<file path="config.mk">
export PLATFORM = ihp-sg13g2
export DESIGN_NAME = alu_arbiter
export DESIGN_NICKNAME = d
export VERILOG_FILES = /design/src/rtl/alu_pkg.sv /design/src/rtl/alu_arbiter_rr_arb2.sv /design/src/rtl/alu_arbiter.sv
export SDC_FILE = /design/constraint.sdc
export NUM_CORES = 1
export LEC_CHECK = 0
export ABC_AREA = 1
export BUFFER_PORTS_ARGS = -buffer_cell sg13g2_buf_2
export CORE_UTILIZATION = 49
export CTS_CLUSTER_SIZE = 5
export DETAILED_ROUTE_END_ITERATION = 8
export HOLD_SLACK_MARGIN = 0.06
export PLACE_DENSITY_LB_ADDON = 0.3
export SLEW_MARGIN = 40
export SYNTH_ARGS = -nofsm -noshare
export SYNTH_HDL_FRONTEND = slang
export SYNTH_SLANG_ARGS = --single-unit
</file>
<file path="constraint.sdc">
create_clock -name clk -period 1.55 [get_ports clk]
set_input_delay 0.0775 -clock clk [delete_from_list [all_inputs] [get_ports clk]]
set_output_delay 0.0775 -clock clk [all_outputs]
set_load 0.01 [all_outputs]
</file>
<file path="src/rtl/alu_pkg.sv">
// Shared definitions for the ALU and its arbiter: opcodes, default widths and
// the arbiter FSM state type.
package alu_pkg;

    localparam int ALU_DW  = 32;
    localparam int ALU_OPW = 5;

    localparam logic [4:0] OP_NOP     = 5'h00;
    localparam logic [4:0] OP_ADD     = 5'h01;
    localparam logic [4:0] OP_SUB     = 5'h02;
    localparam logic [4:0] OP_AND     = 5'h03;
    localparam logic [4:0] OP_OR      = 5'h04;
    localparam logic [4:0] OP_XOR     = 5'h05;
    localparam logic [4:0] OP_NOR     = 5'h06;
    localparam logic [4:0] ALU_OP_MAX = 5'h06;

    typedef enum logic [1:0] {
        ST_IDLE,
        ST_EXEC,
        ST_CAPT,
        ST_RESP
    } alu_arb_state_t;

endpackage

</file>
<file path="src/rtl/alu_arbiter_rr_arb2.sv">
// Combinational two-way round-robin picker: a lone request wins outright,
// a tie goes to the port that was not served last.
module rr_arb2 (
    input  logic [1:0] req,
    input  logic       last,
    output logic [1:0] grant,
    output logic       idx
);

    assign idx   = (req == 2'b11) ? ~last : req[1];
    assign grant = (req == 2'b00) ? 2'b00 : (idx ? 2'b10 : 2'b01);

endmodule

</file>
<file path="src/rtl/alu_arbiter.sv">
// Two-port round-robin sequencer for the shared registered ALU: accepts one
// operation, waits out the ALU latency, and returns the result to its port.
module alu_arbiter
    import alu_pkg::*;
#(
    parameter int DW  = ALU_DW,
    parameter int OPW = ALU_OPW
) (
    input  logic           clk,
    input  logic           rst_n,
    input  logic [1:0]     req_valid,
    output logic [1:0]     req_ready,
    input  logic [DW-1:0]  req0_a,
    input  logic [DW-1:0]  req0_b,
    input  logic [OPW-1:0] req0_op,
    input  logic [DW-1:0]  req1_a,
    input  logic [DW-1:0]  req1_b,
    input  logic [OPW-1:0] req1_op,
    output logic [1:0]     rsp_valid,
    input  logic [1:0]     rsp_ready,
    output logic [DW-1:0]  rsp_data,
    output logic           rsp_err,
    output logic           busy,
    output logic [DW-1:0]  alu_a,
    output logic [DW-1:0]  alu_b,
    output logic [OPW-1:0] alu_op,
    input  logic [DW-1:0]  alu_out
);

    alu_arb_state_t state, state_nxt;
    logic           last_grant, gnt_q, idx;
    logic [1:0]     grant;
    logic [DW-1:0]  sel_a, sel_b;
    logic [OPW-1:0] sel_op;
    logic           sel_legal, accept, rsp_fire;

    rr_arb2 u_rr (
        .req   (req_valid),
        .last  (last_grant),
        .grant (grant),
        .idx   (idx)
    );

    assign sel_a     = idx ? req1_a  : req0_a;
    assign sel_b     = idx ? req1_b  : req0_b;
    assign sel_op    = idx ? req1_op : req0_op;
    assign sel_legal = (sel_op <= OPW'(ALU_OP_MAX));

    assign accept    = (state == ST_IDLE) && (req_valid != 2'b00);
    assign rsp_fire  = (state == ST_RESP) && rsp_ready[gnt_q];
    assign req_ready = (state == ST_IDLE) ? grant : 2'b00;
    assign rsp_valid = (state == ST_RESP) ? (gnt_q ? 2'b10 : 2'b01) : 2'b00;
    assign busy      = (state != ST_IDLE);

    always_ff @(posedge clk or negedge rst_n) begin
        if (!rst_n) state <= ST_IDLE;
        else        state <= state_nxt;
    end

    // Illegal opcodes skip the ALU entirely since it would only hold stale data.
    always_comb begin
        state_nxt = state;
        case (state)
            ST_IDLE: if (accept) state_nxt = sel_legal ? ST_EXEC : ST_RESP;
            ST_EXEC: state_nxt = ST_CAPT;
            ST_CAPT: state_nxt = ST_RESP;
            ST_RESP: if (rsp_fire) state_nxt = ST_IDLE;
            default: state_nxt = ST_IDLE;
        endcase
    end

    always_ff @(posedge clk or negedge rst_n) begin
        if (!rst_n) begin
            gnt_q      <= 1'b0;
            last_grant <= 1'b1;
            alu_a      <= '0;
            alu_b      <= '0;
            alu_op     <= OPW'(OP_NOP);
            rsp_data   <= '0;
            rsp_err    <= 1'b0;
        end else begin
            case (state)
                ST_IDLE: begin
                    if (accept) begin
                        gnt_q <= idx;
                        if (sel_legal) begin
                            alu_a  <= sel_a;
                            alu_b  <= sel_b;
                            alu_op <= sel_op;
                        end else begin
                            rsp_data <= '0;
                            rsp_err  <= 1'b1;
                        end
                    end
                end
                ST_EXEC: ;
                // Operands stay put; only the opcode returns to NOP.
                ST_CAPT: begin
                    rsp_data <= alu_out;
                    rsp_err  <= 1'b0;
                    alu_op   <= OPW'(OP_NOP);
                end
                ST_RESP: if (rsp_fire) last_grant <= gnt_q;
                default: ;
            endcase
        end
    end

endmodule

</file>
# Yosys cells after proc, flatten, opt, wreduce, memory -nomap -nowiden
# Index checks and enable logic that the tools add are counted.
# classes
magnitude_cmp,2
n_eq_ne,8
mux,24
n_bitwise,1
n_reduce_logical,13
# op_table
op,count
32-bit two-way mux,4
32-bit case mux with 2 select lines,1
2-bit two-way mux,8
5-bit two-way mux,3
5-bit case mux with 2 select lines,1
3-bit AND reduction,3
"2-bit != test, second input constant",4
2-bit case mux with 4 select lines,1
"2-bit == test, second input constant",3
2-bit AND reduction,3
2-bit nonzero test,3
"5-bit by 3-bit <= comparator with 1-bit output, second input constant",1
1-bit two-way mux,5
2-bit logical NOT,2
"2-bit by 1-bit == test with 1-bit output, second input constant",1
1-bit logical AND,2
"1-bit by 2-bit less-than comparator with 1-bit output, second input constant",1
1-bit case mux with 2 select lines,1
1-bit NOT,1
# totals
ff_bits,106
inputBits,176
out_inout_bits,107
wordCells,56

# Logic depth before layout (Yosys ltp)
# Gate-level depths: netlist of run 1.
# depth
depth_word,7
ltp_mapped,13

# Hierarchy
# Synthesis of run 1 repeated with hierarchy kept, for this count alone.
# hier_totals
hier_cells,568
hier_area_um2,10411.0
# modules_own_cells
mod,instances,cells_per_inst,area_each_um2,seq_area_each_um2
alu_arbiter,1,562,10358.4,5192.8
rr_arb2,1,6,52.6,0.0

# Worst setup path after synthesis of run 1
# Ideal clock, no wire load.
# synth_path
kind,reg2reg
start,reg last_grant
end,reg alu_a[16]
setup_ps,121
arrival_ps,1032
required_time_ps,1429
slack_ps,397
stages_incl_launch_ff,14
path_buffers,3
cell_sequence,dfrbpq_1 > inv_4 > nand2_2 > nand2_2 > buf_8 > nand2_2 > o21ai_1 > nor2_2 > nand2_2 > nor2b_2 > buf_16 > buf_16 > nor2_2 > a21oi_2
# synth_via
elab_chain_len,5
elab_cells_between_ends,6
# synth_lines
element,line,rtl
start: declaration,alu_arbiter.sv:31,"logic last_grant, gnt_q, idx;"
start signal: assignment,alu_arbiter.sv:103,ST_RESP: if (rsp_fire) last_grant <= gnt_q;
1-bit NOT (*),alu_arbiter_rr_arb2.sv:10,assign idx = (req == 2'b11) ? ~last : req[1];
1-bit two-way mux (*),alu_arbiter_rr_arb2.sv:10,
5-bit two-way mux,alu_arbiter.sv:46,assign sel_op = idx ? req1_op : req0_op;
5-bit by 3-bit <= comparator with 1-bit output,alu_arbiter.sv:47,assign sel_legal = (sel_op <= OPW'(ALU_OP_MAX));
3-bit AND reduction (no line),n/a,
end signal: assignment,alu_arbiter.sv:87,alu_a <= sel_a;
end: declaration,alu_arbiter.sv:24,"output logic [DW-1:0] alu_a,"
# Every way passes the cells marked *; elsewhere a longest branch is shown, timed or not.
# A chain may end at the register's enable or synchronous reset.

# Worst setup path after layout of run 1
# layout_path
start,reg last_grant
end,reg alu_a[11]
# Same word-level chain as after synthesis.

==> results of run 1 <==
## through the flow
stage	cell area [sq um]	hold slack (ns)
2_1_floorplan	9990	0.175
3_3_place_gp	12500	0.249
3_5_place_dp	12500	0.249
4_1_cts	15600	0.0601
5_1_grt	15700	0.0617
6_report	15700	0.0725
## cell families (layout without fill, tap and decap cells)
family | Yosys count | in the layout | synth area share
AND/OR/NAND/NOR | 277 | 277 | 0.251
AO/OA/AOI/OAI | 135 | 135 | 0.153
flip-flops | 106 | 106 | 0.520
buffers and inverters | 44 | 537 | 0.0759
## area by class of cell
type	count	area, sq um
Clock buffer	17	749
Clock inverter	6	32.7
Fill cell	718	4180
Inverter	8	49.0
Multi-Input combinational cell	412	4040
Sequential cell	106	5190
Timing Repair Buffer	506	5630
## cells in the final DEF, fill, tap and decap left out, drive strengths merged
master / instances
inv: 14
and2: 3
a21oi: 67
nand3b: 1
buf: 381
nor2: 74
nand3: 8
nand2: 123
dlygate4sd3: 142
o21ai: 68
nand2b: 65
nor2b: 3
dfrbpq: 106
## routing by layer
metal   wire length (microns)  vias to the layer above  track usage
Metal5                      0                        -            0
Metal2                  16300                     2739        0.337
Metal1                      -                     2905            -
Metal3                  12400                      261        0.183
Metal4                   1790                        0       0.0130
## worst max-delay path, cell delays in order, from the launching register on
cell and delay (ns):
dfrbpq_1 0.19, inv_4 0.03, nand2_2 0.07, nand2_2 0.06
buf_2 0.14, buf_1 0.13, buf_1 0.14, nand2b_1 0.08
o21ai_1 0.05, dlygate4sd3_1 0.41, a21oi_1 0.07
## timing repair
action | CTS | global route
hold buffers | 142 | 0
endpoints found under the hold margin | 96 | 0
resized for setup | 0 | 16
endpoints found under the setup margin | 0 | 51
## flip-flops by register name (all words and copies together), names as in the netlist
name	cells
last_grant	1
alu_op	5
rsp_err	1
alu_b	32
rsp_data	32
state	2
alu_a	32
gnt_q	1
## path summary, 6_finish.rpt
kind / to / slack, ns
setup reg to reg: alu_a[11] / 0.08
max in group asynchronous: rsp_data[20] / 0.53
hold reg to reg: alu_op[3] / 0.28
setup / recovery: alu_a[11] / 0.08
hold / removal: alu_a[31] / 0.07
min in group asynchronous: alu_b[10] / 0.42
## power by group through the flow
stage | combinational (W) | sequential [W] | clock (W)
finish | 0.00397 | 0.00600 | 0.00234
global route | 0.00430 | 0.00610 | 0.00249
CTS | 0.00385 | 0.00599 | 0.00238
detailed placement | 0.00355 | 0.00601 | 0
global placement | 0.00346 | 0.00596 | 0
floorplan | 0.00175 | 0.00618 | 0
==> summary.md, run 1 <==
| Metric | Value |
|---|---|
| Status | complete, but fails checks |
| Failing checks | max-fanout violations |
| Hold path cells | 4 |
| Fin nets | 1227 |
| Total power | 0.0123 W |
| HP Class | primary input to flip-flop |
| CP Capture Type | flip-flop |
| Distinct cells, synth | 20 |
| Max-cap viol count | 0 |
| Count leader, synth | dfrbpq_1 |
| Yosys top cell by area | dfrbpq_1 |
| DR vias | 5905 |
| Commonest cells post-synth | 106 x dfrbpq_1, 85 x nand2_1, 68 x o21ai_1 |
| Final count of hold timing violations | 0 |
| Share of layout cells above drive strength 1 | 0.454 |
| Seq/Total Area, Yosys | 0.520 |
| # placed instances | 890 |
| GP Congestion | 0.607 |
| DP Worst Slack | 0.0462 ns |
| IR drop worst, VDD | 12.7 mV |
| Final std cells w/o fill | 1055 |
| Most used flip-flop cell after synthesis | dfrbpq_1 |
| Synth Instances | 562 |
| CP startpoint kind | flip-flop |
| R2r worst-path depth | 10 |
| Taps Inserted | 0 |
| Routed Antenna Nets | 0 |
| Global-route wire length before repair | 45100 microns |
| P_sw | 0.00340 W |
| Clock root cell | buf_8 |
| Routed WL | 30500 microns |
| Global Route Usage Sum | 0.129 |
| Sequential share of power | 0.488 |
| TNS Setup | 0 ns |
| # diodes | 0 |
| # setup viols final | 0 |
| Setup bufs post-CTS | 0 |
| Pwr dens | 785 nW/um^2 |
| Setup Skew | 0.00333 ns |
| Internal power | 0.00891 W |
| FF+latch count, synth | 106 |
| Initial antenna violation count | 0 |
| Ys Warns | 1 |
| Total CTS buffers | 17 |
| RSZ-0062 raised after global routing | false |
| Static Leakage | 441 nW |
| H-Tree Depth | 4 |
| Number of global-route vias before repair | 5991 |
| Area growth from synthesis to layout | 57.1% |
| Initial DRT Pass Iterations | 5 |
| Worst-margin pin slew | 0.349 ns |
| Initial drt markers | 418 |
| Gate power share | 0.322 |
| Worst slew margin | 0.861 |
| Worst-path clk slew | 0.03 ns |
| Fin util | 0.789 |
| Max-fanout violation count | 1 |
| CTS sink count | 106 |
| Clk Latency, worst-skew pair | 0.29 ns |
| Synth Cell Area | 9990 sq um |
| Routed WL per cell | 28.9 microns |
| Clock network power share | 0.190 |
| Final Critical Period | 1.47 ns |
| # DRC | 0 |
| F_max | 678 MHz |
| CTS tree | built |
| # port buffers | 282 |
| Core area | 19900 sq um |
| Hpwl dp | 20500 microns |
| Clock Path Buffers | 2 |
| Req. time, crit path | 1.72 ns |
| Worst r2r src | last_grant |
| Critical Path Source | last_grant |
| Critical path arrival | 1.64 ns |
| Via density | 5.60 |
| CP max FO | 7 |
| Largest net degree at the start of global routing | 17 |
| # IOs | 283 |
| # rows | 37 |
| Die Width | 178 microns |
| Max Slew Vio Count | 0 |
| Final setup margin | 0.0753 ns |
| Die area | 31600 sq um |
| Synth area leaders | dfrbpq_1 52%, a21oi_2 8.1%, nor2_2 6.2% |
| Starting density of the core | 0.503 |
| Hold Startpoint | req0_a[31] |
| GRT overflow | 0 |
| WS Path Type | flip-flop to flip-flop |
| Synth top area share | 0.520 |
| Final clock period utilization by the worst path | 0.951 |
| Sw Share | 0.277 |
| Synth Area per Inst | 17.8 sq um |
| Net Count, Synth | 738 |
| Die height | 178 microns |
Note: power is estimated with default switching activity, not from simulation.
==> run 2, diff against run 1 <==
CORE_UTILIZATION = 50   (was 49)
CTS_BUF_LIST = sg13g2_buf_4 sg13g2_buf_8   (was not set)
RECOVER_POWER = 100   (was not set)
==> run 2 against run 1 <==
Sequential share of layout area increased by 6.5 points. Sequential power shrank 1%. Wire length decreased by 17%. Clock power is 38% lower. Critical path type unchanged. Setup slack improved by 0.038 ns. Clock skew about the same. Die area down 1.6%. The run still ends with max-fanout violations unresolved. Flip-flop and latch count stayed put.
==> summary.md, run 2 (synthesis results as in run 1) <==
| Metric | Value |
|---|---|
| R2R Setup Slk | 0.11 ns |
| HP Class | primary input to flip-flop |
| Max-fanout violation count | 1 |
| CTS sink count | 106 |
| Commonest cells after routing, fill and taps aside | 184 x buf_2, 174 x buf_1, 106 x dfrbpq_1 |
| CP max-delay cell | dfrbpq_1 |
| Fin util | 0.666 |
| CP startpoint kind | flip-flop |
| WS Path Type | flip-flop to flip-flop |
| Area of the multi-input gates | 3850 sq um |
| Clock root cell | buf_8 |
| Critical path arrival | 1.55 ns |
| Critical Path Source | last_grant |
| Starting density of the core | 0.508 |
| Metal4 wire len | 580 microns |
| Internal power | 0.00757 W |
| Setup Skew | 0.00293 ns |
| Clk Latency, worst-skew pair | 0.23 ns |
| Fin nets | 1117 |
| CTS tree | built |
| Share of layout cells above drive strength 1 | 0.328 |
| # diodes | 0 |
| DR vias | 5012 |
| Most common cell after layout, fill and taps aside | buf_2 |
| Hpwl dp | 20200 microns |
| Die area | 31100 sq um |
| Routed WL per cell | 26.6 microns |
| Final Critical Period | 1.44 ns |
| # IOs | 283 |
| Clock Path Buffers | 2 |
| Status | complete, but fails checks |
| Global Route Usage Sum | 0.109 |
| R2r worst-path depth | 11 |
| Final instance area | 13100 sq um |
| Clock network power share | 0.138 |
| Core area | 19700 sq um |
| CP Capture Type | flip-flop |
| CP max FO | 8 |
| IR drop worst, VDD | 13.6 mV |
| Final clock period utilization by the worst path | 0.927 |
| # DRC | 0 |
| Routed Antenna Nets | 0 |
| GP Congestion | 0.615 |
| Die height | 176 microns |
| Most used cell, CP | buf_1 |
| Final count of hold timing violations | 0 |
| Pwr dens | 808 nW/um^2 |
| Worst slew margin | 0.906 |
| Failing checks | max-fanout violations |
| Largest net degree at the start of global routing | 17 |
| RSZ-0062 raised after global routing | false |
| Static Leakage | 504 nW |
| Via density | 5.30 |
| Max-cap viol count | 0 |
| Worst-path clk slew | 0.03 ns |
| H-Tree Depth | 4 |
| RR Endpoint | alu_a[29] |
| Total CTS buffers | 17 |
| Filler cell count | 1001 |
| Metal3 routed WL | 11400 microns |
| Bufs and invs on worst path | 6 |
| Gate power share | 0.303 |
| CP Depth | 11 |
| Routed WL | 25200 microns |
| Sw Share | 0.285 |
| Storage element area | 5190 sq um |
| Crit path largest cell delay | 0.19 ns |
| Capture point of the worst path | alu_a[29] |
| # port buffers | 282 |
| Max Slew Vio Count | 0 |
| # setup viols final | 0 |
| Global-route wire length before repair | 38100 microns |
| Worst-path cell chain | inv_4 > nand2_2 > nand2_2 > buf_4 > buf_1 > buf_1 > buf_1 > buf_1 > nand2b_1 > o21ai_1 > a21oi_2 |
| Taps Inserted | 0 |
| Initial antenna violation count | 0 |
| Req. time, crit path | 1.66 ns |
| F_max | 696 MHz |
| TNS Setup | 0 ns |
| Worst r2r src | last_grant |
| Worst-margin pin slew | 0.235 ns |
| P_sw | 0.00302 W |
| Largest regs | alu_a (32), alu_b (32), rsp_data (32) |
| # rows | 37 |
| Dpl cell area | 12500 sq um |
| Die Width | 176 microns |
| Delay-heaviest family, CP | buffers and inverters |
| Number of global-route vias before repair | 5443 |
| Initial drt markers | 330 |
| Setup bufs post-CTS | 0 |
| Sequential share of power | 0.559 |
| Initial DRT Pass Iterations | 4 |
| Area growth from synthesis to layout | 31.2% |
| GRT overflow | 0 |
| Metal2 wire length | 13200 microns |
## run 2: cell types whose count changed in the layout (fill, tap and decap cells not counted), sizes merged
cell,previous run,this run
buf,381,380
dlygate4sd3,142,33
## run 2: power by group through the flow
| stage | Combinational, W | Sequential, W | Clock (W) |
|---|---|---|---|
| after floorplan | 0.00175 | 0.00618 | 0 |
| after global placement | 0.00342 | 0.00597 | 0 |
| after detailed placement | 0.00351 | 0.00601 | 0 |
| after CTS | 0.00357 | 0.00598 | 0.00149 |
| after global routing | 0.00356 | 0.00601 | 0.00159 |
| final | 0.00321 | 0.00592 | 0.00146 |
## run 2: repair_timing
item | CTS | global route
hold endpoints to repair | 33 | 0
gates resized for setup | 0 | 3
hold buffers | 33 | 0
endpoints found under the setup margin | 0 | 7
## run 2: worst register-to-register path: stages (launching register included)
cell      delay [ns]
dfrbpq_1        0.19
inv_4           0.03
nand2_2         0.06
nand2_2         0.04
buf_4           0.11
buf_1           0.14
buf_1           0.19
buf_1           0.16
buf_1           0.17
nand2b_1        0.08
o21ai_1         0.06
a21oi_2         0.08
## run 2: metal layers
layer | GRT usage | part of all wire | up-vias
Metal5 | 0 | 0 | -
Metal4 | 0.00277 | 0.023 | 0
Metal3 | 0.174 | 0.45 | 93
Metal2 | 0.269 | 0.52 | 2247
Metal1 | - | - | 2672
## run 2: layout make-up
type	instances	share of cell area
flip-flops and latches	106	0.396
multi-input cells	412	0.294
repair buffers	396	0.273
clock buffers	17	0.0306
inverters	8	0.00374
clock inverters	6	0.00249
## run 2: worst min path at each step
stage / from / end / slack [ns] / cells past startpoint
after global routing: req1_a[13] / alu_a[13] / 0.07 / 3
final: req1_a[9] / alu_a[9] / 0.09 / 3
after CTS: req1_a[13] / alu_a[13] / 0.07 / 3
after floorplan: rst_n / alu_a[0] / 0.17 / 0
after global placement: alu_out[24] / rsp_data[24] / 0.25 / 3
after detailed placement: alu_out[29] / rsp_data[29] / 0.25 / 3
## run 2: per-stage QoR
stage / hold WS (ns) / total power [W] / std cells / setup slack, ns
2_1_floorplan: 0.175 / 0.00792 / 562 / 0.397
3_3_place_gp: 0.249 / 0.00938 / 889 / 0.161
3_5_place_dp: 0.249 / 0.00952 / 889 / 0.105
4_1_cts: 0.0719 / 0.0110 / 945 / 0.0371
5_1_grt: 0.0653 / 0.0112 / 945 / 0.00637
6_report: 0.0888 / 0.0106 / 945 / 0.113
==> run 3, diff against run 2 <==
CORE_UTILIZATION = 49   (was 50)
CTS_BUF_LIST = not set   (was sg13g2_buf_4 sg13g2_buf_8)
==> run 3 against run 2 <==
The flow still finishes with violations (max-fanout violations). Hold slack got worse by 0.019 ns. Clock skew about the same. Cell count increased by 12%. Flip-flop and latch count unchanged. First-iteration DRC count increased by 17%. Die area increased by 1.6%. Sequential share of layout area decreased by 5.6 points. Non-clock buffer count increased by 110. Combinational power increased by 11%. Global-route usage increased by 2.0 points. Highest routed layer is now Metal5.
==> summary.md, run 3 (synthesis results as in run 1) <==
| Metric | Value |
|---|---|
| CTS sink count | 106 |
| Core area | 19900 sq um |
| Routed Antenna Nets | 0 |
| Dpl cell area | 12500 sq um |
| Most common cell after layout, fill and taps aside | buf_2 |
| # setup viols final | 0 |
| DR vias | 5996 |
| Hold Crit Endpoint | alu_a[31] |
| Sw Share | 0.276 |
| GP Congestion | 0.607 |
| Initial drt markers | 387 |
| Clock network power share | 0.197 |
| IR drop worst, VDD | 11.9 mV |
| Hpwl dp | 20500 microns |
| Req. time, crit path | 1.72 ns |
| # port buffers | 282 |
| Filler cell count | 840 |
| Critical path arrival | 1.64 ns |
| Gate power share | 0.302 |
| Most used routing layer | Metal2 |
| # IOs | 283 |
| TNS Setup | 0 ns |
| Starting density of the core | 0.503 |
| GRT overflow | 0 |
| Metal3 usage | 0.183 |
| CP Capture Type | flip-flop |
| Die area | 31600 sq um |
| Failing checks | max-fanout violations |
| GR Layer Usage Metal2 | 0.337 |
| Max Slew Vio Count | 0 |
| Setup Skew | 0.00299 ns |
| Static Leakage | 439 nW |
| CP max FO | 7 |
| Global Route Usage Sum | 0.129 |
| Largest regs | alu_a (32), alu_b (32), rsp_data (32) |
| H-Tree Depth | 4 |
| Final instance area | 15300 sq um |
| # DRC | 0 |
| Initial antenna violation count | 0 |
| Total CTS buffers | 17 |
| Hold path cells | 4 |
| Clk Latency, worst-skew pair | 0.29 ns |
| P_sw | 0.00328 W |
| Die height | 178 microns |
| WS Path Type | flip-flop to flip-flop |
| Hold Startpoint | req0_a[31] |
| Routed WL per cell | 29.0 microns |
| R2R Setup Slk | 0.08 ns |
| Largest net degree at the start of global routing | 17 |
| Via density | 5.68 |
| Final count of hold timing violations | 0 |
| R2r worst-path depth | 10 |
| # diodes | 0 |
| Storage element area | 5190 sq um |
| Taps Inserted | 0 |
| Max-fanout violation count | 1 |
| Commonest cells after routing, fill and taps aside | 187 x buf_2, 167 x buf_1, 142 x dlygate4sd3_1 |
| F_max | 680 MHz |
| Worst slew margin | 0.857 |
| Area growth from synthesis to layout | 52.8% |
| Worst-path clk slew | 0.03 ns |
| Clock root cell | buf_8 |
| Number of global-route vias before repair | 5991 |
| Tightest hold margin | 0.0694 ns |
| HP Class | primary input to flip-flop |
| Global-route wire length before repair | 45100 microns |
| Worst-margin pin slew | 0.358 ns |
| Pwr dens | 776 nW/um^2 |
| Max-cap viol count | 0 |
| Share of layout cells above drive strength 1 | 0.296 |
| Routed WL | 30600 microns |
| Status | complete, but fails checks |
| Internal power | 0.00857 W |
| Fin nets | 1227 |
| CTS tree | built |
| Final Critical Period | 1.47 ns |
| Initial DRT Pass Iterations | 5 |
| Clock Path Buffers | 2 |
| Metal4 global-route usage | 0.0130 |
| # rows | 37 |
| RSZ-0062 raised after global routing | false |
| CP startpoint kind | flip-flop |
| Area of the multi-input gates | 3820 sq um |
| Fin util | 0.768 |
| Final clock period utilization by the worst path | 0.949 |
| Die Width | 178 microns |
| Worst r2r src | last_grant |
| RR Endpoint | alu_a[11] |
| Sequential share of power | 0.501 |
run 3: worst max-delay path, cell delays in order, from the launching register on:
cell	delay, ns
dfrbpq_1	0.19
inv_4	0.03
nand2_2	0.07
nand2_2	0.05
buf_2	0.14
buf_1	0.13
buf_1	0.14
nand2b_1	0.08
o21ai_1	0.05
dlygate4sd3_1	0.41
a21oi_1	0.07
run 3: per-stage QoR:
stage,setup WS (ns),std cells,power (W)
floorplan,0.397,562,0.00792
global placement,0.129,890,0.00941
detailed placement,0.0462,890,0.00956
CTS,0.0246,1055,0.0122
global route,0.000626,1055,0.0124
finish,0.0786,1055,0.0119
run 3: layout make-up:
| cell class | count | area share |
|---|---|---|
| Timing Repair Buffer | 506 | 0.355 |
| Sequential cell | 106 | 0.340 |
| Multi-Input combinational cell | 412 | 0.250 |
| Clock buffer | 17 | 0.0491 |
| Inverter | 8 | 0.00321 |
| Clock inverter | 6 | 0.00214 |
run 3: how the worst max path moves through the flow:
| stage | startpoint | to | slack, ns | depth (start not counted) |
|---|---|---|---|---|
| final | last_grant | alu_a[11] | 0.08 | 10 |
| after global placement | last_grant | alu_b[0] | 0.13 | 13 |
| after floorplan | last_grant | alu_a[16] | 0.40 | 13 |
| after CTS | last_grant | alu_b[1] | 0.02 | 13 |
| after detailed placement | last_grant | alu_b[1] | 0.05 | 13 |
| after global routing | last_grant | alu_a[11] | 0.0006 | 10 |
run 3: layer usage:
| metal | up-vias | wire length (microns) |
|---|---|---|
| Metal1 | 2898 | - |
| Metal2 | 2822 | 16200 |
| Metal3 | 271 | 12500 |
| Metal4 | 5 | 1920 |
| Metal5 | - | 3 |
run 3: power by group through the flow:
stage	registers, W	logic [W]	clock network (W)
finish	0.00594	0.00357	0.00234
floorplan	0.00618	0.00175	0
CTS	0.00599	0.00385	0.00238
detailed placement	0.00601	0.00355	0
global placement	0.00596	0.00346	0
global route	0.00603	0.00390	0.00249
run 3: timing repair:
item                                   4_1_cts  5_1_grt
resized for setup                            0       16
hold buffers                               142        0
endpoints found under the hold margin       96        0
setup buffers                                0        0
setup endpoints to repair                    0       51
